### src/rtl/keypad_emulator_pkg.sv
// Shared keypad definitions, used by both ends of the row-strobe/column-sense
// bus (this emulator and the keypad scanner).
//   kp_onecold : 2-bit row/column index -> 4-bit active-low one-cold code
//   KP_IDLE    : released level of the SWR/SWC lines
//   kp_state_e : emulator press-sequencer states
package keypad_emulator_pkg;

  localparam logic [3:0] KP_IDLE = 4'b1111;

  typedef enum logic [2:0] {
    ST_IDLE,
    ST_BOUNCE_IN,
    ST_HOLD,
    ST_BOUNCE_OUT,
    ST_GAP
  } kp_state_e;

  // index 0..3 -> 1110, 1101, 1011, 0111
  function automatic logic [3:0] kp_onecold(input logic [1:0] idx);
    kp_onecold = ~(4'b0001 << idx);
  endfunction

endpackage

### src/rtl/keypad_emulator.sv
// 4x4 matrix keypad emulator: the responder end of the row-strobe /
// column-sense interface. A key code taken over valid/ready is "pressed" for
// HOLD_CYCLES clean cycles, with BOUNCE_CYCLES of chatter at make and break,
// followed by GAP_CYCLES released cycles before the next request.
//
// Ports:
//   clk        system clock, rising edge
//   rst        synchronous reset, active-high
//   req_valid  press request present
//   req_key    key code, [3:2] row index, [1:0] column index
//   req_ready  high only in IDLE
//   SWR        row strobes from the scanner, active-low
//   SWC        column sense to the scanner, active-low, idle 4'b1111
//   busy       high in every state except IDLE
//   done       one-cycle pulse on the last GAP cycle
module keypad_emulator
  import keypad_emulator_pkg::*;
#(
  parameter int HOLD_CYCLES   = 64,
  parameter int BOUNCE_CYCLES = 4,
  parameter int GAP_CYCLES    = 16
) (
  input  logic       clk,
  input  logic       rst,
  input  logic       req_valid,
  input  logic [3:0] req_key,
  output logic       req_ready,
  input  logic [3:0] SWR,
  output logic [3:0] SWC,
  output logic       busy,
  output logic       done
);

  localparam int MAXP = (HOLD_CYCLES > BOUNCE_CYCLES)
                      ? ((HOLD_CYCLES > GAP_CYCLES) ? HOLD_CYCLES : GAP_CYCLES)
                      : ((BOUNCE_CYCLES > GAP_CYCLES) ? BOUNCE_CYCLES : GAP_CYCLES);
  localparam int CW   = $clog2(MAXP) + 1;

  // Reload values; the bounce load is never used when bounce is disabled,
  // it is clamped only to keep the constant non-negative.
  localparam logic [CW-1:0] LD_HOLD = CW'(HOLD_CYCLES - 1);
  localparam logic [CW-1:0] LD_BNC  = CW'((BOUNCE_CYCLES > 0) ? BOUNCE_CYCLES - 1 : 0);
  localparam logic [CW-1:0] LD_GAP  = CW'(GAP_CYCLES - 1);
  localparam logic [CW-1:0] ONE     = CW'(1);

  kp_state_e     state;
  logic          contact;
  logic [CW-1:0] cnt;
  logic [3:0]    key;

  // One shared down-counter, reloaded on every state change so it never wraps.
  always_ff @(posedge clk) begin
    if (rst) begin
      state   <= ST_IDLE;
      contact <= 1'b0;
      cnt     <= '0;
      key     <= '0;
    end else begin
      unique case (state)
        ST_IDLE: begin
          if (req_valid) begin
            key     <= req_key;
            contact <= 1'b1;          // make: contact closes on the next edge
            if (BOUNCE_CYCLES > 0) begin
              state <= ST_BOUNCE_IN;
              cnt   <= LD_BNC;
            end else begin
              state <= ST_HOLD;
              cnt   <= LD_HOLD;
            end
          end
        end
        ST_BOUNCE_IN: begin
          if (cnt == '0) begin
            state   <= ST_HOLD;
            cnt     <= LD_HOLD;
            contact <= 1'b1;
          end else begin
            cnt     <= cnt - ONE;
            contact <= ~contact;
          end
        end
        ST_HOLD: begin
          if (cnt == '0) begin
            contact <= 1'b0;          // break chatter starts open
            if (BOUNCE_CYCLES > 0) begin
              state <= ST_BOUNCE_OUT;
              cnt   <= LD_BNC;
            end else begin
              state <= ST_GAP;
              cnt   <= LD_GAP;
            end
          end else begin
            cnt <= cnt - ONE;
          end
        end
        ST_BOUNCE_OUT: begin
          if (cnt == '0) begin
            state   <= ST_GAP;
            cnt     <= LD_GAP;
            contact <= 1'b0;
          end else begin
            cnt     <= cnt - ONE;
            contact <= ~contact;
          end
        end
        ST_GAP: begin
          if (cnt == '0) state <= ST_IDLE;
          else           cnt   <= cnt - ONE;
        end
        default: begin
          state   <= ST_IDLE;
          contact <= 1'b0;
          cnt     <= '0;
        end
      endcase
    end
  end

  // Status decodes straight from registered state, no combinational input path.
  assign req_ready = (state == ST_IDLE);
  assign busy      = (state != ST_IDLE);
  assign done      = (state == ST_GAP) && (cnt == '0);

  // Column drive follows SWR in the same cycle so the scanner sees the key in
  // the very cycle it strobes the row; other low row bits do not mask it.
  always_comb begin
    SWC = KP_IDLE;
    if (contact && !SWR[key[3:2]]) SWC = kp_onecold(key[1:0]);
  end

endmodule

### config.mk
export PLATFORM = ihp-sg13g2
export DESIGN_NAME = keypad_emulator
export DESIGN_NICKNAME = d
export VERILOG_FILES = /design/src/rtl/keypad_emulator_pkg.sv /design/src/rtl/keypad_emulator.sv
export SDC_FILE = /design/constraint.sdc
export NUM_CORES = 1
export LEC_CHECK = 0
export ABC_AREA = 1
export BUFFER_PORTS_ARGS = -buffer_cell sg13g2_buf_2
export CAP_MARGIN = 20
export CORE_AREA = 18 18 81 84
export CTS_BUF_LIST = sg13g2_buf_2 sg13g2_buf_4 sg13g2_buf_8
export DETAILED_ROUTE_END_ITERATION = 16
export DIE_AREA = 0 0 99 102
export PLACE_DENSITY = 0.76
export SETUP_SLACK_MARGIN = 0.2
export SYNTH_ARGS = -nofsm -noshare
export SYNTH_HDL_FRONTEND = slang
export SYNTH_SLANG_ARGS = --single-unit
### constraint.sdc
create_clock -name clk -period 1.05 [get_ports clk]
set_input_delay 0.0525 -clock clk [delete_from_list [all_inputs] [get_ports clk]]
set_output_delay 0.0525 -clock clk [all_outputs]
set_load 0.1 [all_outputs]
==> results.sh, run 1 <==
export IMPL_status="complete, but fails checks"
export IMPL_violations="negative setup slack"
export IMPL_via_per_inst=5.29
export IMPL_area_growth_pct=59.9
export IMPL_totalPowerFinal_mw=4.22
export IMPL_ir_drop_v=0.0135
export IMPL_cts_max_level=2
export IMPL_fin_util=0.680
export IMPL_tap_cells=0
export IMPL_required_ns=1.12
export IMPL_tightest_slew_ns=0.181
export IMPL_final_period_utilization=1.17
export IMPL_layout_drive_gt1_share=0.401
export IMPL_wl_metal3_um=1600
export IMPL_cts_path_max_buffers=2
export IMPL_placed_area_mm2=0.00214
export IMPL_antenna_found_initial=0
export IMPL_vias=1122
export IMPL_place_congestion=0.454
export IMPL_cts_root_buf="buf_2"
export IMPL_p_leak_nw=101
export IMPL_syn_avg_cell_area_um2=13.0
export IMPL_final_hold_viol_count=0
export IMPL_final_cell_mix="buf_1 (36), buf_2 (21), nand2_2 (16)"
export IMPL_top_layer="Metal4"
export IMPL_fin_ws_ns=-0.178
export IMPL_ys_seq_area_frac=0.431
export IMPL_crit_fanout=4
export IMPL_wl_metal2_um=2440
export IMPL_drc=0
export IMPL_fin_worst_skew_ns=0.0114
export IMPL_firstDrtPassIters=4
export IMPL_ys_seq_elements=15
export IMPL_max_freq_ghz=0.814
export IMPL_finalSetupTns_ns=-1.13
export IMPL_clk_pin_slew_ns=0.06
export IMPL_stdcell_area_mm2=0.00273
export IMPL_grt_usage=0.0604
export IMPL_final_common_cell="buf_1"
export IMPL_rows=17
export IMPL_netlist_area_mm2=0.00171
export IMPL_fin_crit_ns=1.23
export IMPL_cts_made_buffers=5
export IMPL_dieWidth_um=99
export IMPL_grt_max_degree=9
export IMPL_metal4WireLength_um=256
export IMPL_clock_sinks=15
export IMPL_insertion_delay_ns=0.19
export IMPL_n_fill_cell=203
export IMPL_ioPinCount=18
export IMPL_start_kind="register"
export IMPL_wirelength_um=4300
export IMPL_maxCapViolCount=0
export IMPL_cts_tree="done"
export IMPL_rsz0062_at_grt="true"
export IMPL_r2r_setup_slack_ns=-0.18
export IMPL_antenna_left=0
export IMPL_power_density_mw_per_mm2=1550
export IMPL_yosysUniqueCellTypes=21
export IMPL_end_kind="register"
export IMPL_min_path_type="in2reg"
export IMPL_final_max_slew_viol_count=0
export IMPL_drv_fanout=0
export IMPL_first_iter_violations=75
export IMPL_overflow=0
export IMPL_nets=222
export IMPL_synth_cells=131
export IMPL_start_util=0.425
export IMPL_dieArea_mm2=0.0101
export IMPL_fp_dieH_um=102
export IMPL_coreArea_mm2=0.00401
export IMPL_synth_warnings=1
export IMPL_timing_slew_headroom=0.928
export IMPL_grt_pass1_vias=1045
export IMPL_arrival_ns=1.30
export IMPL_n_antenna_cell=0
export IMPL_ctsHoldBuffers=0
export IMPL_dp_hpwl_um=2690
export IMPL_grt_pass1_wl_um=6520
export IMPL_portBuffers=17
export IMPL_path_class="reg2reg"
export IMPL_setup_viol=12
export IMPL_pre_cts_slack_ns=-0.0775
export IMPL_drt_wirelength_per_cell_um=20.3
[routing by layer]
layer,vias up,GRT usage
Metal1,572,-
Metal2,498,0.170
Metal3,52,0.0810
Metal4,0,0
Metal5,-,0
[worst max-delay path, cell delays in order (launching register included)]
cell	delay, ns
dfrbpq_2	0.20
nor2_2	0.06
nand3_1	0.13
buf_2	0.12
nor2b_2	0.05
nand3_1	0.10
buf_4	0.12
buf_8	0.08
nand2_2	0.03
nand3_1	0.07
nand2_1	0.05
nor2b_1	0.10
[path summary, 6_finish.rpt]
kind	from	to	cells after the start
worst max register to register	cnt[0]	contact	11
worst min register to register	cnt[6]	cnt[6]	2
worst max-delay path	cnt[0]	contact	11
worst min-delay path	req_key[2]	key[2]	3
[state kept, by name, summed over array words and instances (netlist names)]
| register | flops |
|---|---|
| cnt | 7 |
| key | 4 |
| state | 3 |
| contact | 1 |
[Yosys cell counts]
| library cell | n | area, um2 |
|---|---|---|
| nand2_1 | 25 | 181 |
| inv_1 | 17 | 92.5 |
| a21oi_1 | 15 | 136 |
| dfrbpq_1 | 15 | 735 |
| nor2_1 | 11 | 79.8 |
| nand3_1 | 8 | 72.6 |
| o21ai_1 | 8 | 72.6 |
| nor3_1 | 6 | 54.4 |
| xnor2_1 | 5 | 72.6 |
| nor2b_1 | 4 | 36.3 |
| nand2b_1 | 3 | 27.2 |
| nor2_2 | 3 | 32.7 |
| inv_2 | 2 | 14.5 |
| nand2_2 | 2 | 21.8 |
| a21o_1 | 1 | 12.7 |
| and2_1 | 1 | 9.07 |
| buf_1 | 1 | 7.26 |
| inv_4 | 1 | 10.9 |
| nor2b_2 | 1 | 12.7 |
| nor3_2 | 1 | 16.3 |
| tiehi | 1 | 7.26 |
[through the flow]
stage / instances / hold slack (ns)
after floorplan: 145 / 0.191
after global placement: 177 / 0.252
after detailed placement: 177 / 0.262
after CTS: 205 / 0.0646
after global routing: 212 / 0.0356
final: 212 / 0.0670
[area by class of cell]
cell class	count	area (um2)	area share
Multi-Input combinational cell	94	982	0.360
Sequential cell	15	744	0.273
Timing Repair Buffer	60	680	0.250
Inverter	20	143	0.0526
Tie cell	15	109	0.0399
Clock buffer	7	63.5	0.0233
Clock inverter	1	5.44	0.00200
[power by group]
group,total [mW],switching (mW),internal [mW]
sequential,1.17,0.111,1.06
combinational,2.78,1.47,1.30
clock,0.276,0.143,0.133
[cells by family (layout without fill, tap and decap cells)]
| family | after synthesis | count (layout) | synth area share |
|---|---|---|---|
| flip-flops | 15 | 15 | 0.431 |
| AND/OR/NAND/NOR | 65 | 65 | 0.319 |
| other | 1 | 15 | 0.00426 |
| XOR/XNOR | 5 | 5 | 0.0426 |
| AO/OA/AOI/OAI | 24 | 24 | 0.130 |
| buffers and inverters | 21 | 88 | 0.0734 |
[repair_timing]
item,4_1_cts,5_1_grt
pin swaps,11,14
endpoints found under the setup margin,22,22
setup buffers,20,7
resized for setup,42,16
(Power assumes the default switching activity.)
==> inputs of run 2 (changes only) <==
--- a/config.mk
+++ b/config.mk
@@ -13,7 +13,7 @@
 export DETAILED_ROUTE_END_ITERATION = 16
 export DIE_AREA = 0 0 99 102
 export PLACE_DENSITY = 0.76
-export SETUP_SLACK_MARGIN = 0.2
+export SETUP_SLACK_MARGIN = 0.05
 export SYNTH_ARGS = -nofsm -noshare
 export SYNTH_HDL_FRONTEND = slang
 export SYNTH_SLANG_ARGS = --single-unit
==> results.sh, run 2 (synthesized netlist as in run 1, its figures left out) <==
export IMPL_overflow=0
export IMPL_layout_drive_gt1_share=0.402
export IMPL_final_max_slew_viol_count=0
export IMPL_hp_start="rst"
export IMPL_firstDrtPassIters=4
export IMPL_fp_dieH_um=102
export IMPL_antenna_found_initial=0
export IMPL_regMostFlops="cnt"
export IMPL_r2r_start="cnt[0]"
export IMPL_pre_cts_slack_ns=-0.0727
export IMPL_rr_worst_depth=10
export IMPL_wirelength_um=4200
export IMPL_fin_cells=204
export IMPL_dieWidth_um=99
export IMPL_drt_wirelength_per_cell_um=20.6
export IMPL_largest_reg_flops=7
export IMPL_fin_crit_ns=1.24
export IMPL_slowest_delay_ns=0.20
export IMPL_nets=214
export IMPL_place_congestion=0.454
export IMPL_stdcell_area_mm2=0.00265
export IMPL_insertion_delay_ns=0.19
export IMPL_clk_pin_slew_ns=0.05
export IMPL_cts_root_buf="buf_2"
export IMPL_ir_drop_v=0.0284
export IMPL_path_delay_family="simple AND/OR/NAND/NOR gates"
export IMPL_min_to="cnt[3]"
export IMPL_path_cells="nor2_2, nand3_1, buf_1, nor3_2, nand3_1, nand2_2, buf_1, nor2b_1, nand2_1, a21oi_1"
export IMPL_cts_tree="done"
export IMPL_dieArea_mm2=0.0101
export IMPL_drv_fanout=0
export IMPL_timing_rr_end="cnt[5]"
export IMPL_via_per_inst=5.42
export IMPL_totalPowerFinal_mw=4.01
export IMPL_placed_cells=176
export IMPL_status="complete, but fails checks"
export IMPL_top_regs="cnt: 7 flops, key: 4 flops, state: 3 flops"
export IMPL_area_growth_pct=55.2
export IMPL_grt_max_degree=9
export IMPL_tightest_slew_ns=0.151
export IMPL_path_class="reg2reg"
export IMPL_cts_path_max_buffers=2
export IMPL_antenna_left=0
export IMPL_p_leak_nw=105
export IMPL_arrival_ns=1.31
export IMPL_cts_made_buffers=5
export IMPL_tap_cells=0
export IMPL_setup_viol=12
export IMPL_final_cell_mix="buf_1 (30), buf_2 (21), nand2_2 (17)"
export IMPL_rows=17
export IMPL_hold_path_cell_count=2
export IMPL_start_kind="register"
export IMPL_path_buf_inv=2
export IMPL_rsz0062_at_grt="true"
export IMPL_violations="negative setup slack"
export IMPL_grt_pass1_wl_um=6000
export IMPL_fin_worst_skew_ns=0.00668
export IMPL_timing_slew_headroom=0.940
export IMPL_min_path_type="in2reg"
export IMPL_n_antenna_cell=0
export IMPL_finalSetupTns_ns=-1.70
export IMPL_end_kind="register"
export IMPL_final_common_cell="buf_1"
export IMPL_ioPinCount=18
export IMPL_crit_slowest_cell="dfrbpq_2"
export IMPL_crit_fanout=7
export IMPL_drc=0
export IMPL_portBuffers=17
export IMPL_clock_sinks=15
export IMPL_first_iter_violations=109
export IMPL_cts_max_level=2
export IMPL_maxCapViolCount=0
export IMPL_vias=1105
export IMPL_grt_pass1_vias=1006
export IMPL_grt_usage=0.0556
export IMPL_max_freq_ghz=0.808
export IMPL_placed_area_mm2=0.00212
export IMPL_final_period_utilization=1.18
export IMPL_power_density_mw_per_mm2=1520
export IMPL_fin_ws_ns=-0.188
export IMPL_ctsHoldBuffers=0
export IMPL_start_util=0.425
export IMPL_final_hold_viol_count=0
export IMPL_coreArea_mm2=0.00401
export IMPL_required_ns=1.12
export IMPL_dp_hpwl_um=2660
export IMPL_r2r_setup_slack_ns=-0.19
run 2: cell type report:
type,instances,area [um2]
Inverter,20,140
Clock buffer,7,63.5
Timing Repair Buffer,52,599
Fill cell,202,1360
Multi-Input combinational cell,94,987
Tie cell,15,109
Clock inverter,1,5.44
Sequential cell,15,744
run 2: worst register-to-register path: cells and delay by family (launching register included):
family | cells | stage delay (ns)
AO/OA/AOI/OAI | 1 | 0.05
AND/OR/NAND/NOR | 7 | 0.63
flip-flops | 1 | 0.20
buffers and inverters | 2 | 0.23
run 2: repair_timing:
action	in CTS	in global routing
endpoints found under the setup margin	18	22
resized for setup	27	31
setup buffers	6	14
cloned	0	0
pin swaps	3	9
run 2: how the worst max path moves through the flow:
stage               startpoint        to  slack (ns)  depth (start not counted)
floorplan             state[2]    cnt[3]       -0.27                          9
global placement        cnt[0]    cnt[3]      -0.009                          9
detailed placement      cnt[0]    cnt[3]       -0.07                          9
CTS                     cnt[0]  state[1]       -0.06                         10
global route            cnt[0]    cnt[5]       -0.26                         10
finish                  cnt[0]    cnt[5]       -0.19                         10
run 2: where the power goes:
group          total, mW  internal (mW)  switching (mW)
Sequential          1.17           1.06           0.105
Clock              0.278          0.133           0.144
Combinational       2.57           1.14            1.43
Total               4.01           2.34            1.68
run 2: routing by layer:
layer	vias to the layer above	global-route usage	routed length, um
Metal5	-	0	4
Metal4	2	0	195
Metal3	44	0.0743	1600
Metal2	502	0.157	2390
Metal1	557	-	-
run 2: per-stage QoR:
stage           util  hold WS (ns)
2_1_floorplan      -         0.191
3_3_place_gp   0.529         0.249
3_5_place_dp   0.529         0.257
4_1_cts        0.590        0.0448
5_1_grt        0.660        0.0537
6_report       0.660        0.0673
==> inputs of run 3 (changes only) <==
--- a/config.mk
+++ b/config.mk
@@ -12,7 +12,7 @@
 export CTS_BUF_LIST = sg13g2_buf_2 sg13g2_buf_4 sg13g2_buf_8
 export DETAILED_ROUTE_END_ITERATION = 16
 export DIE_AREA = 0 0 99 102
-export PLACE_DENSITY = 0.76
+export PLACE_DENSITY = 0.73
 export SETUP_SLACK_MARGIN = 0.05
 export SYNTH_ARGS = -nofsm -noshare
 export SYNTH_HDL_FRONTEND = slang
==> constraint.sdc (replaced) <==
create_clock -name clk -period 1.4 [get_ports clk]
set_input_delay 0.07 -clock clk [delete_from_list [all_inputs] [get_ports clk]]
set_output_delay 0.07 -clock clk [all_outputs]
set_load 0.1 [all_outputs]
==> results.sh, run 3 (synthesized netlist as in run 1, its figures left out) <==
export IMPL_drv_fanout=0
export IMPL_insertion_delay_ns=0.19
export IMPL_pre_cts_slack_ns=0.208
export IMPL_cts_made_buffers=5
export IMPL_nets=182
export IMPL_crit_fanout=5
export IMPL_final_max_slew_viol_count=0
export IMPL_cts_root_buf="buf_2"
export IMPL_ctsHoldBuffers=0
export IMPL_fin_crit_ns=1.26
export IMPL_wirelength_um=3080
export IMPL_required_ns=1.47
export IMPL_coreArea_mm2=0.00401
export IMPL_end_kind="register"
export IMPL_area_growth_pct=20.3
export IMPL_start_util=0.425
export IMPL_p_leak_nw=126
export IMPL_cts_tree="done"
export IMPL_setup_viol=0
export IMPL_arrival_ns=1.33
export IMPL_firstDrtPassIters=4
export IMPL_rsz0062_at_grt="false"
export IMPL_maxCapViolCount=0
export IMPL_layout_drive_gt1_share=0.218
export IMPL_ioPinCount=18
export IMPL_max_freq_ghz=0.795
export IMPL_drt_wirelength_per_cell_um=18.1
export IMPL_tap_cells=0
export IMPL_dieArea_mm2=0.0101
export IMPL_final_period_utilization=0.899
export IMPL_grtUsagemetal2=0.127
export IMPL_clock_sinks=15
export IMPL_dieWidth_um=99
export IMPL_rows=17
export IMPL_fin_worst_skew_ns=0.00678
export IMPL_r2r_setup_slack_ns=0.14
export IMPL_regMostFlops="cnt"
export IMPL_drc=0
export IMPL_top_regs="cnt: 7 flops, key: 4 flops, state: 3 flops"
export IMPL_final_hold_viol_count=0
export IMPL_endpoint="state[2]"
export IMPL_r2r_start="cnt[0]"
export IMPL_grt_max_degree=9
export IMPL_largest_reg_flops=7
export IMPL_antenna_left=0
export IMPL_rr_worst_depth=9
export IMPL_power_density_mw_per_mm2=1070
export IMPL_timing_rr_end="state[2]"
export IMPL_cts_max_level=2
export IMPL_busiest_layer="Metal2"
export IMPL_vias=864
export IMPL_grt_pass1_wl_um=5150
export IMPL_totalPowerFinal_mw=2.19
export IMPL_ir_drop_v=0.00663
export IMPL_final_common_cell="nand2_1"
export IMPL_dp_hpwl_um=2490
export IMPL_min_path_type="in2reg"
export IMPL_portBuffers=17
export IMPL_final_cell_mix="nand2_1 (25), buf_2 (21), inv_1 (18)"
export IMPL_via_per_inst=5.08
export IMPL_overflow=0
export IMPL_grt_pass1_vias=861
export IMPL_path_class="reg2reg"
export IMPL_antenna_found_initial=0
export IMPL_first_iter_violations=78
export IMPL_fp_dieH_um=102
export IMPL_timing_slew_headroom=0.913
export IMPL_gr_usage_metal3=0.0673
export IMPL_fin_ws_ns=0.142
export IMPL_cts_path_max_buffers=2
export IMPL_place_congestion=0.456
export IMPL_n_antenna_cell=0
export IMPL_start_kind="register"
export IMPL_crit_path_start="cnt[0]"
export IMPL_finalSetupTns_ns=0
export IMPL_tightest_slew_ns=0.218
export IMPL_grt_usage=0.0480
export IMPL_clk_pin_slew_ns=0.05
export IMPL_metal4_usage=0.00376
export IMPL_status="completed"
[run 3: cell type report]
type,instances,area (um2)
clock buffer,5,45.4
clock inverter,1,5.44
fill,260,1960
inverter,20,118
multi-input combinational,94,855
sequential,15,738
tie,15,109
timing repair buffer,20,181
[run 3: how the worst min path moves through the flow]
stage / start / to / slack, ns / cells past startpoint
final: rst / state[0] / 0.08 / 2
after global routing: rst / state[0] / 0.08 / 2
after CTS: rst / state[0] / 0.07 / 2
after detailed placement: rst / cnt[3] / 0.27 / 2
after global placement: rst / cnt[4] / 0.27 / 2
after floorplan: req_key[0] / key[0] / 0.21 / 2
[run 3: per-layer routing]
metal   wire [um]  vias to the layer above
Metal1          -                      488
Metal2       1720                      356
Metal3       1230                       20
Metal4        131                        0
Metal5          0                        -
[run 3: power breakdown]
group	total, mW	internal [mW]	switching, mW
sequential	0.872	0.791	0.0811
combinational	1.15	0.405	0.744
clock	0.170	0.0726	0.0971
total	2.19	1.27	0.922
[run 3: timing repair]
item                       in CTS  in global routing
resized for setup               0                  5
setup buffers                   0                  3
setup endpoints to repair       0                  4
[run 3: worst max-delay path, stage by stage (launching register included)]
cell and delay [ns]:
dfrbpq_2 0.21, nor2_2 0.07, nand3_1 0.16, buf_1 0.12
nor2b_2 0.06, nand3_1 0.16, nand2_1 0.10, nand2_2 0.09
o21ai_1 0.13, a21oi_1 0.05
[run 3: per-stage QoR]
stage / std cells / util / area, um2 / hold WS [ns]
after floorplan: 145 / - / 1810 / 0.208
after global placement: 161 / 0.488 / 1960 / 0.268
after detailed placement: 161 / 0.488 / 1960 / 0.275
after CTS: 167 / 0.501 / 2010 / 0.0716
after global routing: 170 / 0.512 / 2050 / 0.0760
final: 170 / 0.512 / 2050 / 0.0751
